**src/rtl/proc_io_bridge_pkg.sv**
```systemverilog
// Shared definitions for the processor I/O bridge: address regions, timer
// register offsets, control/status bit positions and the read-select record.
package proc_io_bridge_pkg;

    localparam logic [3:0] REG_RAM = 4'h0;
    localparam logic [3:0] REG_LED = 4'h1;
    localparam logic [3:0] REG_HEX = 4'h2;
    localparam logic [3:0] REG_TMR = 4'h3;

    localparam logic [1:0] TMR_RELOAD = 2'd0;
    localparam logic [1:0] TMR_CTRL   = 2'd1;
    localparam logic [1:0] TMR_STATUS = 2'd2;
    localparam logic [1:0] TMR_COUNT  = 2'd3;

    localparam int CTRL_EN_BIT    = 0;
    localparam int CTRL_AR_BIT    = 1;
    localparam int STATUS_EXP_BIT = 0;

    // Registered copy of the access selector, used to steer DIN one cycle later.
    typedef struct packed {
        logic [3:0] region;
        logic [1:0] offset;
    } sel_t;

    // A prescaler of 1 still needs a 1-bit counter.
    function automatic int pcnt_width(input int prescale);
        return (prescale > 1) ? $clog2(prescale) : 1;
    endfunction

endpackage

```
**src/rtl/io_timer.sv**
```systemverilog
// Down-counting timer with prescaler, reload/ctrl/status registers and an
// expired flag that drives the interrupt line.
module io_timer
    import proc_io_bridge_pkg::*;
#(
    parameter int DATA_W   = 16,
    parameter int PRESCALE = 50000
) (
    input  logic              clk,
    input  logic              rst,
    input  logic              wr_en,
    input  logic [1:0]        offset,
    input  logic [DATA_W-1:0] wdata,
    output logic [DATA_W-1:0] rdata,
    output logic              irq
);

    localparam int             PW        = pcnt_width(PRESCALE);
    localparam logic [PW-1:0]  PCNT_LAST = PW'(PRESCALE - 1);

    logic [PW-1:0]     pcnt;
    logic [DATA_W-1:0] reload;
    logic [DATA_W-1:0] count;
    logic              en;
    logic              autoreload;
    logic              expired;

    logic tick;
    logic wr_reload;
    logic wr_ctrl;
    logic wr_status;
    logic fire;

    assign tick      = en && (pcnt == PCNT_LAST);
    assign wr_reload = wr_en && (offset == TMR_RELOAD);
    assign wr_ctrl   = wr_en && (offset == TMR_CTRL);
    assign wr_status = wr_en && (offset == TMR_STATUS);
    // A reload write in the same cycle replaces the tick's count update, expiry included.
    assign fire      = tick && !wr_reload && (count == DATA_W'(1));

    always_ff @(posedge clk) begin
        if (rst) begin
            pcnt       <= '0;
            reload     <= '0;
            count      <= '0;
            en         <= 1'b0;
            autoreload <= 1'b0;
            expired    <= 1'b0;
        end else begin
            if (!en || (pcnt == PCNT_LAST)) begin
                pcnt <= '0;
            end else begin
                pcnt <= pcnt + PW'(1);
            end

            if (wr_reload) begin
                reload <= wdata;
                count  <= wdata;
            end else if (tick && (count != '0)) begin
                if (count == DATA_W'(1)) begin
                    count <= autoreload ? reload : '0;
                end else begin
                    count <= count - DATA_W'(1);
                end
            end

            if (wr_ctrl) begin
                en         <= wdata[CTRL_EN_BIT];
                autoreload <= wdata[CTRL_AR_BIT];
            end

            if (fire) begin
                expired <= 1'b1;
            end else if (wr_status && wdata[STATUS_EXP_BIT]) begin
                expired <= 1'b0;
            end
        end
    end

    always_comb begin
        rdata = '0;
        case (offset)
            TMR_RELOAD: rdata = reload;
            TMR_CTRL: begin
                rdata[CTRL_EN_BIT] = en;
                rdata[CTRL_AR_BIT] = autoreload;
            end
            TMR_STATUS: rdata[STATUS_EXP_BIT] = expired;
            TMR_COUNT:  rdata = count;
            default:    rdata = '0;
        endcase
    end

    assign irq = expired;

endmodule

```
**src/rtl/proc_io_bridge.sv**
```systemverilog
// Memory-mapped bus stage: decodes processor accesses to RAM, LED, HEX and
// timer, and returns read data with the same 1-cycle latency as the RAM.
module proc_io_bridge
    import proc_io_bridge_pkg::*;
#(
    parameter int DATA_W   = 16,
    parameter int ADDR_W   = 16,
    parameter int RAM_AW   = 7,
    parameter int PRESCALE = 50000
) (
    input  logic              Clock,
    input  logic              Reset,
    input  logic [ADDR_W-1:0] ADDR,
    input  logic [DATA_W-1:0] DOUT,
    input  logic              W,
    output logic [DATA_W-1:0] DIN,
    output logic [RAM_AW-1:0] ram_addr,
    output logic [DATA_W-1:0] ram_data,
    output logic              ram_wren,
    input  logic [DATA_W-1:0] ram_q,
    output logic [9:0]        LEDR,
    output logic [DATA_W-1:0] HEX_val,
    output logic              Timer_irq
);

    logic [3:0]        region;
    logic [1:0]        offset;
    logic              tmr_wr;
    logic [DATA_W-1:0] tmr_rdata;
    logic [DATA_W-1:0] rd_next;
    logic [DATA_W-1:0] rd_q;
    sel_t              sel_q;
    logic              unused_bits;

    assign region = ADDR[15:12];
    assign offset = ADDR[1:0];

    // RAM path is purely combinational; the RAM itself provides the read register.
    assign ram_addr = ADDR[RAM_AW-1:0];
    assign ram_data = DOUT;
    assign ram_wren = W && (region == REG_RAM);

    assign tmr_wr = W && (region == REG_TMR);

    io_timer #(
        .DATA_W   (DATA_W),
        .PRESCALE (PRESCALE)
    ) u_timer (
        .clk    (Clock),
        .rst    (Reset),
        .wr_en  (tmr_wr),
        .offset (offset),
        .wdata  (DOUT),
        .rdata  (tmr_rdata),
        .irq    (Timer_irq)
    );

    always_comb begin
        rd_next = '0;
        case (region)
            REG_LED: rd_next = {{(DATA_W-10){1'b0}}, LEDR};
            REG_HEX: rd_next = HEX_val;
            REG_TMR: rd_next = tmr_rdata;
            default: rd_next = '0;
        endcase
    end

    always_ff @(posedge Clock) begin
        if (Reset) begin
            LEDR    <= '0;
            HEX_val <= '0;
            sel_q   <= '{region: REG_RAM, offset: 2'd0};
            rd_q    <= '0;
        end else begin
            if (W && (region == REG_LED)) begin
                LEDR <= DOUT[9:0];
            end
            if (W && (region == REG_HEX)) begin
                HEX_val <= DOUT;
            end
            // Read data reflects register state before this edge's writes.
            sel_q <= '{region: region, offset: offset};
            rd_q  <= rd_next;
        end
    end

    assign DIN = (sel_q.region == REG_RAM) ? ram_q : rd_q;

    assign unused_bits = ^{ADDR[11:RAM_AW], sel_q.offset};

endmodule

```
**config.mk**
```make
export PLATFORM = ihp-sg13g2
export DESIGN_NAME = proc_io_bridge
export DESIGN_NICKNAME = d
export VERILOG_FILES = /design/src/rtl/proc_io_bridge_pkg.sv /design/src/rtl/io_timer.sv /design/src/rtl/proc_io_bridge.sv
export SDC_FILE = /design/constraint.sdc
export NUM_CORES = 1
export LEC_CHECK = 0
export BUFFER_PORTS_ARGS = -buffer_cell sg13g2_buf_2
export CORE_ASPECT_RATIO = 1.25
export CORE_MARGIN = 30
export CORE_UTILIZATION = 56
export DETAILED_ROUTE_END_ITERATION = 8
export PLACE_DENSITY = 0.88
export SYNTH_ARGS = -nofsm -noshare
export SYNTH_HDL_FRONTEND = slang
export SYNTH_SLANG_ARGS = --single-unit
```
**constraint.sdc**
```tcl
create_clock -name Clock -period 1.7 [get_ports Clock]
set_input_delay 0.17 -clock Clock [delete_from_list [all_inputs] [get_ports Clock]]
set_output_delay 0.17 -clock Clock [all_outputs]
set_load 0.02 [all_outputs]
```
Yosys cells after proc, flatten, opt, wreduce, memory -nomap -nowiden
Cells that the tools add are included.
{"block": "totals", "reg_bits": 97, "inputBits": 51, "out_inout_bits": 67, "elab_cells": 53}
{"block": "op_classes", "addsub": 2, "n_eq_ne": 8, "n_mux": 11, "reduce_logical": 22}
{"operator": "$mux 16", "count": 5}
{"operator": "$pmux 16 s3", "count": 1}
{"operator": "$pmux 14 s2", "count": 1}
{"operator": "$add 16x1->16 const B", "count": 1}
{"operator": "$eq 16x1->1 const B", "count": 1}
{"operator": "$eq 16x16->1 const B", "count": 1}
{"operator": "$reduce_bool 16->1", "count": 1}
{"operator": "$sub 16x1->16 const B", "count": 1}
{"operator": "$logic_and 1x1->1", "count": 12}
{"operator": "$eq 4x2->1 const B", "count": 2}
{"operator": "$logic_not 4->1", "count": 2}
{"operator": "$eq 2x2->1 const B", "count": 2}
{"operator": "$eq 4x1->1 const B", "count": 1}
{"operator": "$pmux 1 s4", "count": 1}
{"operator": "$reduce_bool 2->1", "count": 2}
{"operator": "$pmux 1 s3", "count": 1}
{"operator": "$eq 2x1->1 const B", "count": 1}
{"operator": "$logic_not 1->1", "count": 2}
{"operator": "$logic_not 2->1", "count": 1}
{"operator": "$mux 1", "count": 2}
{"operator": "$reduce_or 2->1", "count": 1}
{"operator": "$logic_or 1x1->1", "count": 1}

Depth between registers and ports, before layout
Gate-level depths: netlist (run 1).
{"block": "depth", "depth_word": 7, "depth_mapped": 9, "mapped_depth_nobuf": 6}

Cells and area by module
A second synthesis (run 1) with hierarchy kept.
{"block": "hier_totals", "cells_unflattened": 590, "area_unflattened_um2": 9811.3}
{"mod": "io_timer", "instances": 1, "cells_each": 355, "area_each_um2": 5455.3}
{"mod": "proc_io_bridge", "instances": 1, "cells_each": 235, "area_each_um2": 4356.0}

Least setup slack after synthesis (run 1)
No wires, ideal clock.
{"block": "synth_path", "path_type": "reg2reg", "startpoint": "register u_timer.pcnt[0]", "endpoint": "register u_timer.count[12]", "arrival_time_ns": 1.246, "required_time_ns": 1.581, "slack_ns": 0.336, "stages_incl_launch_ff": 9, "synth_period_minus_slack_ns": 1.364, "path_cell_list": "dfrbpq_1 and4_1 buf_2 and4_2 and3_1 buf_8 nand4_1 nor4_1 nand2b_1"}
{"block": "synth_between", "elab_chain_len": 4}
{"element": "start: declaration", "line_no": "io_timer.sv:21", "source": "logic [PW-1:0] pcnt;"}
{"element": "start signal: assignment", "line_no": "io_timer.sv:53", "source": "pcnt <= pcnt + PW'(1);"}
{"element": "$eq 16x16->1", "line_no": "io_timer.sv:34", "source": "assign tick = en && (pcnt == PCNT_LAST);"}
{"element": "$logic_and 1x1->1", "line_no": "io_timer.sv:34"}
{"element": "$logic_and 1x1->1", "line_no": "io_timer.sv:59", "source": "end else if (tick && (count != '0)) begin"}
{"element": "$reduce_bool 2->1 (no source line)"}
{"element": "end signal: assignment", "line_no": "io_timer.sv:58", "source": "count <= wdata;"}
{"element": "end signal: assignment", "line_no": "io_timer.sv:61", "source": "count <= autoreload ? reload : '0;"}
{"element": "end signal: assignment", "line_no": "io_timer.sv:63", "source": "count <= count - DATA_W'(1);"}
{"element": "end: declaration", "line_no": "io_timer.sv:23", "source": "logic [DATA_W-1:0] count;"}
Every way passes these cells.
A chain may end at the register's enable or synchronous reset.

Worst setup path after layout (run 1)
{"block": "layout_path", "startpoint": "register u_timer.count[9]", "endpoint": "register u_timer.count[13]"}
{"block": "layout_between", "elab_chain_len": 4, "word_cells_on_any_way": 8, "classes_between": "add/sub (1); eq/ne (1); mux (3); reduce/logical (3)"}
{"element": "$sub 16x1->16 or $eq 16x1->1 (tied branches)", "line_no": "io_timer.sv:63, io_timer.sv:60"}
{"element": "$mux 16", "line_no": "io_timer.sv:60", "source": "if (count == DATA_W'(1)) begin"}
{"element": "$mux 16", "line_no": "io_timer.sv:59"}
{"element": "$mux 16", "line_no": "io_timer.sv:56", "source": "if (wr_reload) begin"}
Several ways; a longest one is shown, not always the timed one. The select of a mux whose other input is x is not followed.

==> metrics, run 1 <==
Crit Path Max Fanout 7; failing checks fanout limit; Tcrit/Tclk final 0.949; footprint of the multi-input gates 4150 sq um; Initial Util 0.571; fmax 0.620 GHz; DR vias 5,210; DR pass1 iterations 5; CTS Buf Count 17; Die W 177 microns; share of cells above drive strength 1 0.161; Slew Limit Fails 0; final HPWL from detailed placement 17.3 mm; DRT iter0 DRCs 398; setup_tns 0 ps; Peak VDD IR 12.0 mV; htree depth 4; commonest non-fill, non-tap cell in the layout buf_2; Avg Synthesized Cell Area 15.8 sq um; grt ovf 0; worst hold path type input pin to flip-flop; drt drc 0; Seq/Total Area, Yosys 0.497; total core area 16,800 sq um; Hold Buf Count CTS 0; Yosys top cell area share 0.497; clock root buffer buf_8; Setup WS pre-CTS 164 ps; gr busiest metal Metal2; Critical-path top delay cell and4_1; flops & latches, synth 97; area leader, netlist dfrbpq_1; max incr delay on CP 360 ps; Slew HR 0.865; clk buf depth 2; post-synthesis cell area 9570 sq um; FF/Latch Area 4750 sq um; wire per inst 29.1 microns; vias per cell 6.40; vias in the first global route 4,805; DRT Wirelength 23.7 mm; GR Metal2 Demand/Resource 0.241; clk sinks 97; CP Class flip-flop to flip-flop; largest net degree at the start of global routing 17; crit end category flip-flop; Synth cell types 37; Gate Count Post-Synth 604; first-pass GRT wire length 35.1 mm; Max-Cap Viols 0; Critical Path RT 1870 ps; Fillers 748; startpoint class of the critical path flip-flop; diodes inserted 0; clock slew seen by the registers of the worst setup and hold paths 30 ps; GP Congestion 0.581; hold slack 36.8 ps; power per cell area 469 nW/um^2; worst-skew pair later-pin latency 300 ps; crit path DAT 1790 ps; GRT Metal3 Usage 0.108; max-fanout violation count 1; initial antenna violation count 0; min cycle time layout 1610 ps; I/O pin cnt 118; most frequent cells in the layout buf_2 (103), nand2_1 (102), dfrbpq_1 (97), tiehi (97), a21oi_1 (69); Area contributors post-synth dfrbpq_1 (50%), nand2_1 (7.7%), a21oi_1 (6.5%), buf_1 (4.3%), mux2_1 (3.8%); nets 852; Area Overhead vs Synth 23.6%; Metal4 Resource Use GR 0.0101; critical-path cell list or2_1 -> nor4_2 -> and4_1 -> buf_1 -> nand4_1 -> a21o_1 -> nand3_1; final hold violations 0; port bufs 102; worst slew pin tran 340 ps; Routed Antenna Nets 0; GRT Total Usage 0.0857; CTS tree done; Worst Skew 4.94 ps; Final Non-Filler Cells 814; status finished with violations; Setup violations, final 0; placed insts 780; Post-synth top flop dfrbpq_1; tap cells 0; Ys Warns 1; chip height 206 microns; worst setup margin 87.2 ps; Resize count post-CTS 0; Std-Cell Rows 38; CP delay by family, top simple AND/OR/NAND/NOR gates; die area 36,500 sq um; Leak 384 nW; Power Total 5.54 mW; Worst Path Buf+Inv 1; Post-CTS Setup Repair Bufs 0
registers in the layout, summed over array words and instances (netlist names):
name,count
HEX_val,16
rd_q,16
u_timer.count,16
u_timer.pcnt,16
u_timer.reload,16
LEDR,10
sel_q,4
u_timer.autoreload,1
u_timer.en,1
u_timer.irq,1
power breakdown:
part	switching (mW)	total, mW	internal (mW)
Sequential	0.00714	3.11	3.11
Combinational	0.183	0.283	0.0998
Clock	0.710	2.15	1.44
cell families after synthesis:
family | after synthesis | synth area share
XOR/XNOR | 16 | 0.0243
AO/OA/AOI/OAI | 131 | 0.137
buffers and inverters | 85 | 0.0681
AND/OR/NAND/NOR | 253 | 0.231
multiplexers | 21 | 0.0419
other | 1 | 0.000759
flip-flops | 97 | 0.497
cells in the mapped netlist, types with 2 or more instances:
| cell | number |
|---|---|
| nor4_1 | 4 |
| buf_2 | 11 |
| nand4_1 | 14 |
| inv_1 | 13 |
| nor3_1 | 4 |
| a21o_1 | 9 |
| buf_1 | 57 |
| or3_1 | 5 |
| and4_1 | 4 |
| and3_1 | 4 |
| o21ai_1 | 15 |
| nand2_1 | 102 |
| mux2_1 | 20 |
| nor2b_1 | 4 |
| and3_2 | 2 |
| xnor2_1 | 7 |
| a221oi_1 | 5 |
| nand3_1 | 18 |
| xor2_1 | 9 |
| nand3b_1 | 3 |
| or4_1 | 3 |
| nor2_1 | 46 |
| a21oi_1 | 69 |
| nand2b_1 | 7 |
| dfrbpq_1 | 97 |
| buf_4 | 3 |
| nor4_2 | 4 |
| a22oi_1 | 32 |
| and2_1 | 15 |
| or2_1 | 11 |
final timing paths:
path | start | to | slack (ps) | cells after the start
max | u_timer.count[9] | u_timer.count[13] | 90 | 7
min | ADDR[14] | sel_q[4] | 40 | 2
max reg2reg | u_timer.count[9] | u_timer.count[13] | 90 | 7
min reg2reg | u_timer.pcnt[0] | u_timer.pcnt[0] | 320 | 1
metal layers:
layer | part of all wire | wire [microns]
Metal2 | 0.53 | 12500
Metal3 | 0.37 | 8820
Metal4 | 0.096 | 2270
Metal5 | 0.0013 | 30
area by class of cell:
cell class                 count  area share
clock buffer                  17      0.0634
multi-input combinational    421       0.351
timing repair buffer         154       0.111
sequential                    97       0.402
inverter                      13     0.00598
clock inverter                15     0.00691
tie                           97      0.0595
metrics by stage:
step                      utilization  cell area [sq um]
after floorplan                     -              10300
after global placement          0.655              11000
after detailed placement        0.655              11000
after CTS                       0.704              11800
after global routing            0.706              11800
final                           0.706              11800
Power figures use the tool's default switching activity.
==> run 2: changes to the inputs <==
--- a/config.mk
+++ b/config.mk
@@ -6,7 +6,6 @@
 export NUM_CORES = 1
 export LEC_CHECK = 0
 export BUFFER_PORTS_ARGS = -buffer_cell sg13g2_buf_2
-export CORE_ASPECT_RATIO = 1.25
 export CORE_MARGIN = 30
 export CORE_UTILIZATION = 56
 export DETAILED_ROUTE_END_ITERATION = 8
==> run 2 against run 1 <==
Setup slack improved by 32 ps. Sequential share of layout area up 1.2 points. Highest routed layer is now Metal4. The run still ends with fanout limit unresolved. Design area shrank 2.9%. Core utilization decreased by 1.9 points.
==> metrics, run 2 (synthesized netlist as in run 1, its figures left out) <==
clk sinks 97; final hold violations 0; RSZ-0062 raised after global routing no; GP Congestion 0.576; worst setup margin 119 ps; DRT Wirelength 20.9 mm; hold slack 25.9 ps; status finished with violations; share of cells above drive strength 1 0.163; Post-CTS Setup Repair Bufs 0; tap cells 0; Critical Path RT 1920 ps; setup_tns 0 ps; min cycle time layout 1580 ps; Max-Cap Viols 0; most frequent cells in the layout buf_2 (106), nand2_1 (102), dfrbpq_1 (97), tiehi (97), a21oi_1 (69); total core area 16,700 sq um; Worst Skew 2.63 ps; Slew HR 0.867; clock slew seen by the registers of the worst setup and hold paths 40 ps; chip height 191 microns; nets 852; crit path DAT 1800 ps; CP Class flip-flop to flip-flop; crit end category flip-flop; DR vias 4,763; Routed Antenna Nets 0; Tcrit/Tclk final 0.930; power per cell area 410 nW/um^2; commonest non-fill, non-tap cell in the layout buf_2; Initial Util 0.572; diodes inserted 0; first-pass GRT wire length 32.3 mm; fmax 0.633 GHz; worst hold path type input pin to flip-flop; grt ovf 0; Area Overhead vs Synth 20.0%; max-fanout violation count 1; clk buf depth 2; startpoint class of the critical path flip-flop; wire per inst 25.7 microns; Std-Cell Rows 34; port bufs 102; Crit Path Max Fanout 6; worst-skew pair later-pin latency 340 ps; Slew Limit Fails 0; final HPWL from detailed placement 17.0 mm; CTS Buf Count 17; failing checks fanout limit; worst slew pin tran 334 ps; Die W 191 microns; Peak VDD IR 6.45 mV; htree depth 4; clock root buffer buf_4; Setup WS pre-CTS 169 ps; vias per cell 5.85; DRT iter0 DRCs 309; drt drc 0; DR pass1 iterations 4; Setup violations, final 0; initial antenna violation count 0; largest net degree at the start of global routing 17; GRT Total Usage 0.0774; CTS tree done; vias in the first global route 4,725; I/O pin cnt 118; die area 36,400 sq um; Leak 384 nW
-- run 2: cell count changes in the layout (fill, tap and decap cells not counted) --
cell,change
buf_8,+15
buf_1,-4
buf_16,-16
dlygate4sd3_1,+2
buf_2,+3
-- run 2: stage by stage --
stage          cell area [sq um]  cells  total power, mW   util
2_1_floorplan              10300    700             3.30      -
3_3_place_gp               11000    780             3.40  0.657
3_5_place_dp               11000    780             3.41  0.657
4_1_cts                    11500    814             4.73  0.687
5_1_grt                    11500    814             4.85  0.687
6_report                   11500    814             4.71  0.687
-- run 2: what timing repair did --
item | CTS | global route
endpoints found under the setup margin | 0 | 0
resized for setup | 0 | 0
hold buffers | 2 | 0
hold endpoints to repair | 2 | 0
-- run 2: worst paths after layout --
kind | from | endpoint | slack [ps] | depth (start not counted)
worst min register to register | HEX_val[11] | HEX_val[11] | 320 | 2
worst max-delay path | u_timer.pcnt[0] | u_timer.count[13] | 120 | 6
worst max register to register | u_timer.pcnt[0] | u_timer.count[13] | 120 | 6
worst min-delay path | DOUT[11] | HEX_val[11] | 30 | 3
-- run 2: routing by layer --
layer	global-route usage	up-vias	wire, microns
Metal5	0	-	0
Metal4	0.000733	0	762
Metal3	0.116	155	8930
Metal2	0.202	2163	11200
Metal1	-	2445	-
-- run 2: power by group --
| part | switching, mW | total [mW] | internal (mW) |
|---|---|---|---|
| logic | 0.174 | 0.276 | 0.102 |
| registers | 0.00664 | 3.11 | 3.10 |
| clock network | 0.592 | 1.33 | 0.737 |
| total | 0.772 | 4.71 | 3.94 |
-- run 2: worst max-delay path, cell delays in order, from the launching register on --
cell      delay [ps]
dfrbpq_1         230
and4_1           250
and4_2           230
and3_1           210
nand4_1          270
o21ai_1          160
nand3_1          100
-- run 2: layout make-up --
type                            instances  area (sq um)
Multi-Input combinational cell        421          4150
Clock buffer                           17           392
Fill cell                             810          5230
Inverter                               13          70.8
Sequential cell                        97          4750
Tie cell                               97           704
Clock inverter                         15          81.6
Timing Repair Buffer                  154          1330
==> run 3: changes to the inputs <==
--- a/config.mk
+++ b/config.mk
@@ -12,4 +12,5 @@
 export PLACE_DENSITY = 0.88
 export SYNTH_ARGS = -nofsm -noshare
 export SYNTH_HDL_FRONTEND = slang
+export SYNTH_HIERARCHICAL = 1
 export SYNTH_SLANG_ARGS = --single-unit
==> run 3 against run 2 <==
The run still ends with fanout limit unresolved. Cell count increased by 0.12%. Die area increased by 1.8%. Sequential power about the same. Sequential share of layout area decreased by 1.3 points. Flip-flop and latch count unchanged. Non-clock buffer count increased by 1. Setup slack improved by 28 ps. Fmax increased by 1.8%. Largest power group unchanged. Hold slack improved by 13 ps.
==> metrics, run 3 <==
status finished with violations; failing checks fanout limit; nets 853; Yosys top cell area share 0.484; htree depth 4; Seq/Total Area, Yosys 0.484; clk buf depth 2; final hold violations 0; flops & latches, synth 97; chip height 192 microns; Fillers 776; max-fanout violation count 1; CP Class flip-flop to flip-flop; Gate Count Post-Synth 590; vias in the first global route 4,903; first-pass GRT wire length 33.1 mm; Resize count post-CTS 0; Critical Path RT 1920 ps; drt drc 0; Leak 385 nW; Post-synth top flop dfrbpq_1; Metal4 Resource Use GR 0.00121; footprint of the multi-input gates 4430 sq um; gr busiest metal Metal2; port bufs 102; Initial Util 0.578; Setup violations, final 0; DR vias 4,915; Slew HR 0.866; Synth cell types 36; I/O pin cnt 118; final HPWL from detailed placement 17.1 mm; RSZ-0062 raised after global routing no; crit path DAT 1770 ps; most frequent cells in the layout buf_2 (106), dfrbpq_1 (97), tiehi (97), nor2b_1 (52), nand2_1 (51); tap cells 0; Final Instance Area 11,800 sq um; initial antenna violation count 0; largest net degree at the start of global routing 17; Final Non-Filler Cells 815; GRT Metal3 Usage 0.115; CTS tree done; Avg Synthesized Cell Area 16.6 sq um; worst hold path type input pin to flip-flop; area leader, netlist dfrbpq_1; min cycle time layout 1550 ps; Placed Area 11,300 sq um; fmax 0.644 GHz; commonest non-fill, non-tap cell in the layout buf_2; DRT Wirelength 21.8 mm; Die W 192 microns; Power Total 4.76 mW; worst-skew pair later-pin latency 330 ps; Post-CTS Setup Repair Bufs 0; Area Overhead vs Synth 20.8%; GP Congestion 0.542; setup_tns 0 ps; wire per inst 26.8 microns; total core area 17,000 sq um; Area contributors post-synth dfrbpq_1 (48%), mux2_1 (8.9%), nor2b_1 (4.8%), a21oi_1 (4.3%), nand3_1 (4.0%); startpoint class of the critical path flip-flop; Hold Buf Count CTS 2; Routed Antenna Nets 0; grt ovf 0; Worst Skew 3.31 ps; GR Metal2 Demand/Resource 0.204; FF/Latch Area 4750 sq um; vias per cell 6.03; die area 37,000 sq um; GRT Total Usage 0.0775; Std-Cell Rows 34; Peak VDD IR 6.35 mV; share of cells above drive strength 1 0.166; DR pass1 iterations 4; most frequent cell after synthesis dfrbpq_1; CTS Buf Count 17; Setup WS pre-CTS 204 ps; Slew Limit Fails 0; power per cell area 402 nW/um^2; clk sinks 97; worst setup margin 147 ps; DRT iter0 DRCs 295; Crit Path Max Fanout 8; clock slew seen by the registers of the worst setup and hold paths 40 ps; diodes inserted 0; Max-Cap Viols 0; clock root buffer buf_4; worst slew pin tran 337 ps; crit end category flip-flop; placed insts 778; post-synthesis cell area 9810 sq um; Ys Warns 4; Tcrit/Tclk final 0.914; Post-synth top cells dfrbpq_1 (97), nor2b_1 (52), nand2_1 (51)
## run 3: cell count changes in the layout (fill, tap and decap cells not counted), moves of 6 or more
cell | previous run | this run
a21oi_1 | 69 | 46
nand3_1 | 18 | 43
inv_1 | 28 | 38
nor2b_1 | 4 | 52
nor2_1 | 46 | 32
a22oi_1 | 32 | 26
mux2_1 | 20 | 48
nand2_1 | 102 | 51
## run 3: area by class of cell
| cell class | count | share of cell area |
|---|---|---|
| Clock buffer | 17 | 0.0331 |
| Clock inverter | 15 | 0.00689 |
| Inverter | 23 | 0.0106 |
| Multi-Input combinational cell | 411 | 0.374 |
| Sequential cell | 97 | 0.401 |
| Tie cell | 97 | 0.0594 |
| Timing Repair Buffer | 155 | 0.115 |
## run 3: worst paths after layout
kind	from	to	slack (ps)	depth (start not counted)
worst max-delay path	u_timer/count[2]	u_timer/count[11]	150	7
worst min-delay path	DOUT[2]	u_timer/reload[2]	40	3
worst max register to register	u_timer/count[2]	u_timer/count[11]	150	7
worst min register to register	u_timer/reload[3]	u_timer/reload[3]	310	2
## run 3: cell families (layout without fill, tap and decap cells)
kind of cell,count (synthesis),after routing,share of synthesized area
compound gates,101,101,0.107
xor+xnor,16,16,0.0237
buf+inv,80,210,0.0625
flops,97,97,0.484
mux,49,49,0.0926
other cells,2,97,0.00148
simple gates,245,245,0.229
## run 3: routing by layer
| layer | wire (microns) | vias up |
|---|---|---|
| Metal5 | 12 | - |
| Metal1 | - | 2441 |
| Metal3 | 8860 | 234 |
| Metal4 | 1280 | 4 |
| Metal2 | 11700 | 2236 |
## run 3: power by group
part / internal, mW / switching (mW) / total, mW
Sequential: 3.10 / 0.00821 / 3.11
Clock: 0.737 / 0.602 / 1.34
Combinational: 0.124 / 0.188 / 0.312
Total: 3.96 / 0.799 / 4.76
## run 3: through the flow
stage,util,hold WS [ps]
final,0.699,38.8
after global routing,0.699,15.3
after CTS,0.696,2.90
after detailed placement,0.666,301
after global placement,0.666,300
after floorplan,-,260
## run 3: critical path, cell delays in order (launching register included)
cell,delay [ps]
dfrbpq_1,220
nor4_2,290
and3_1,240
and2_1,230
buf_1,150
nand2_1,60
a221oi_1,140
nand2b_1,90
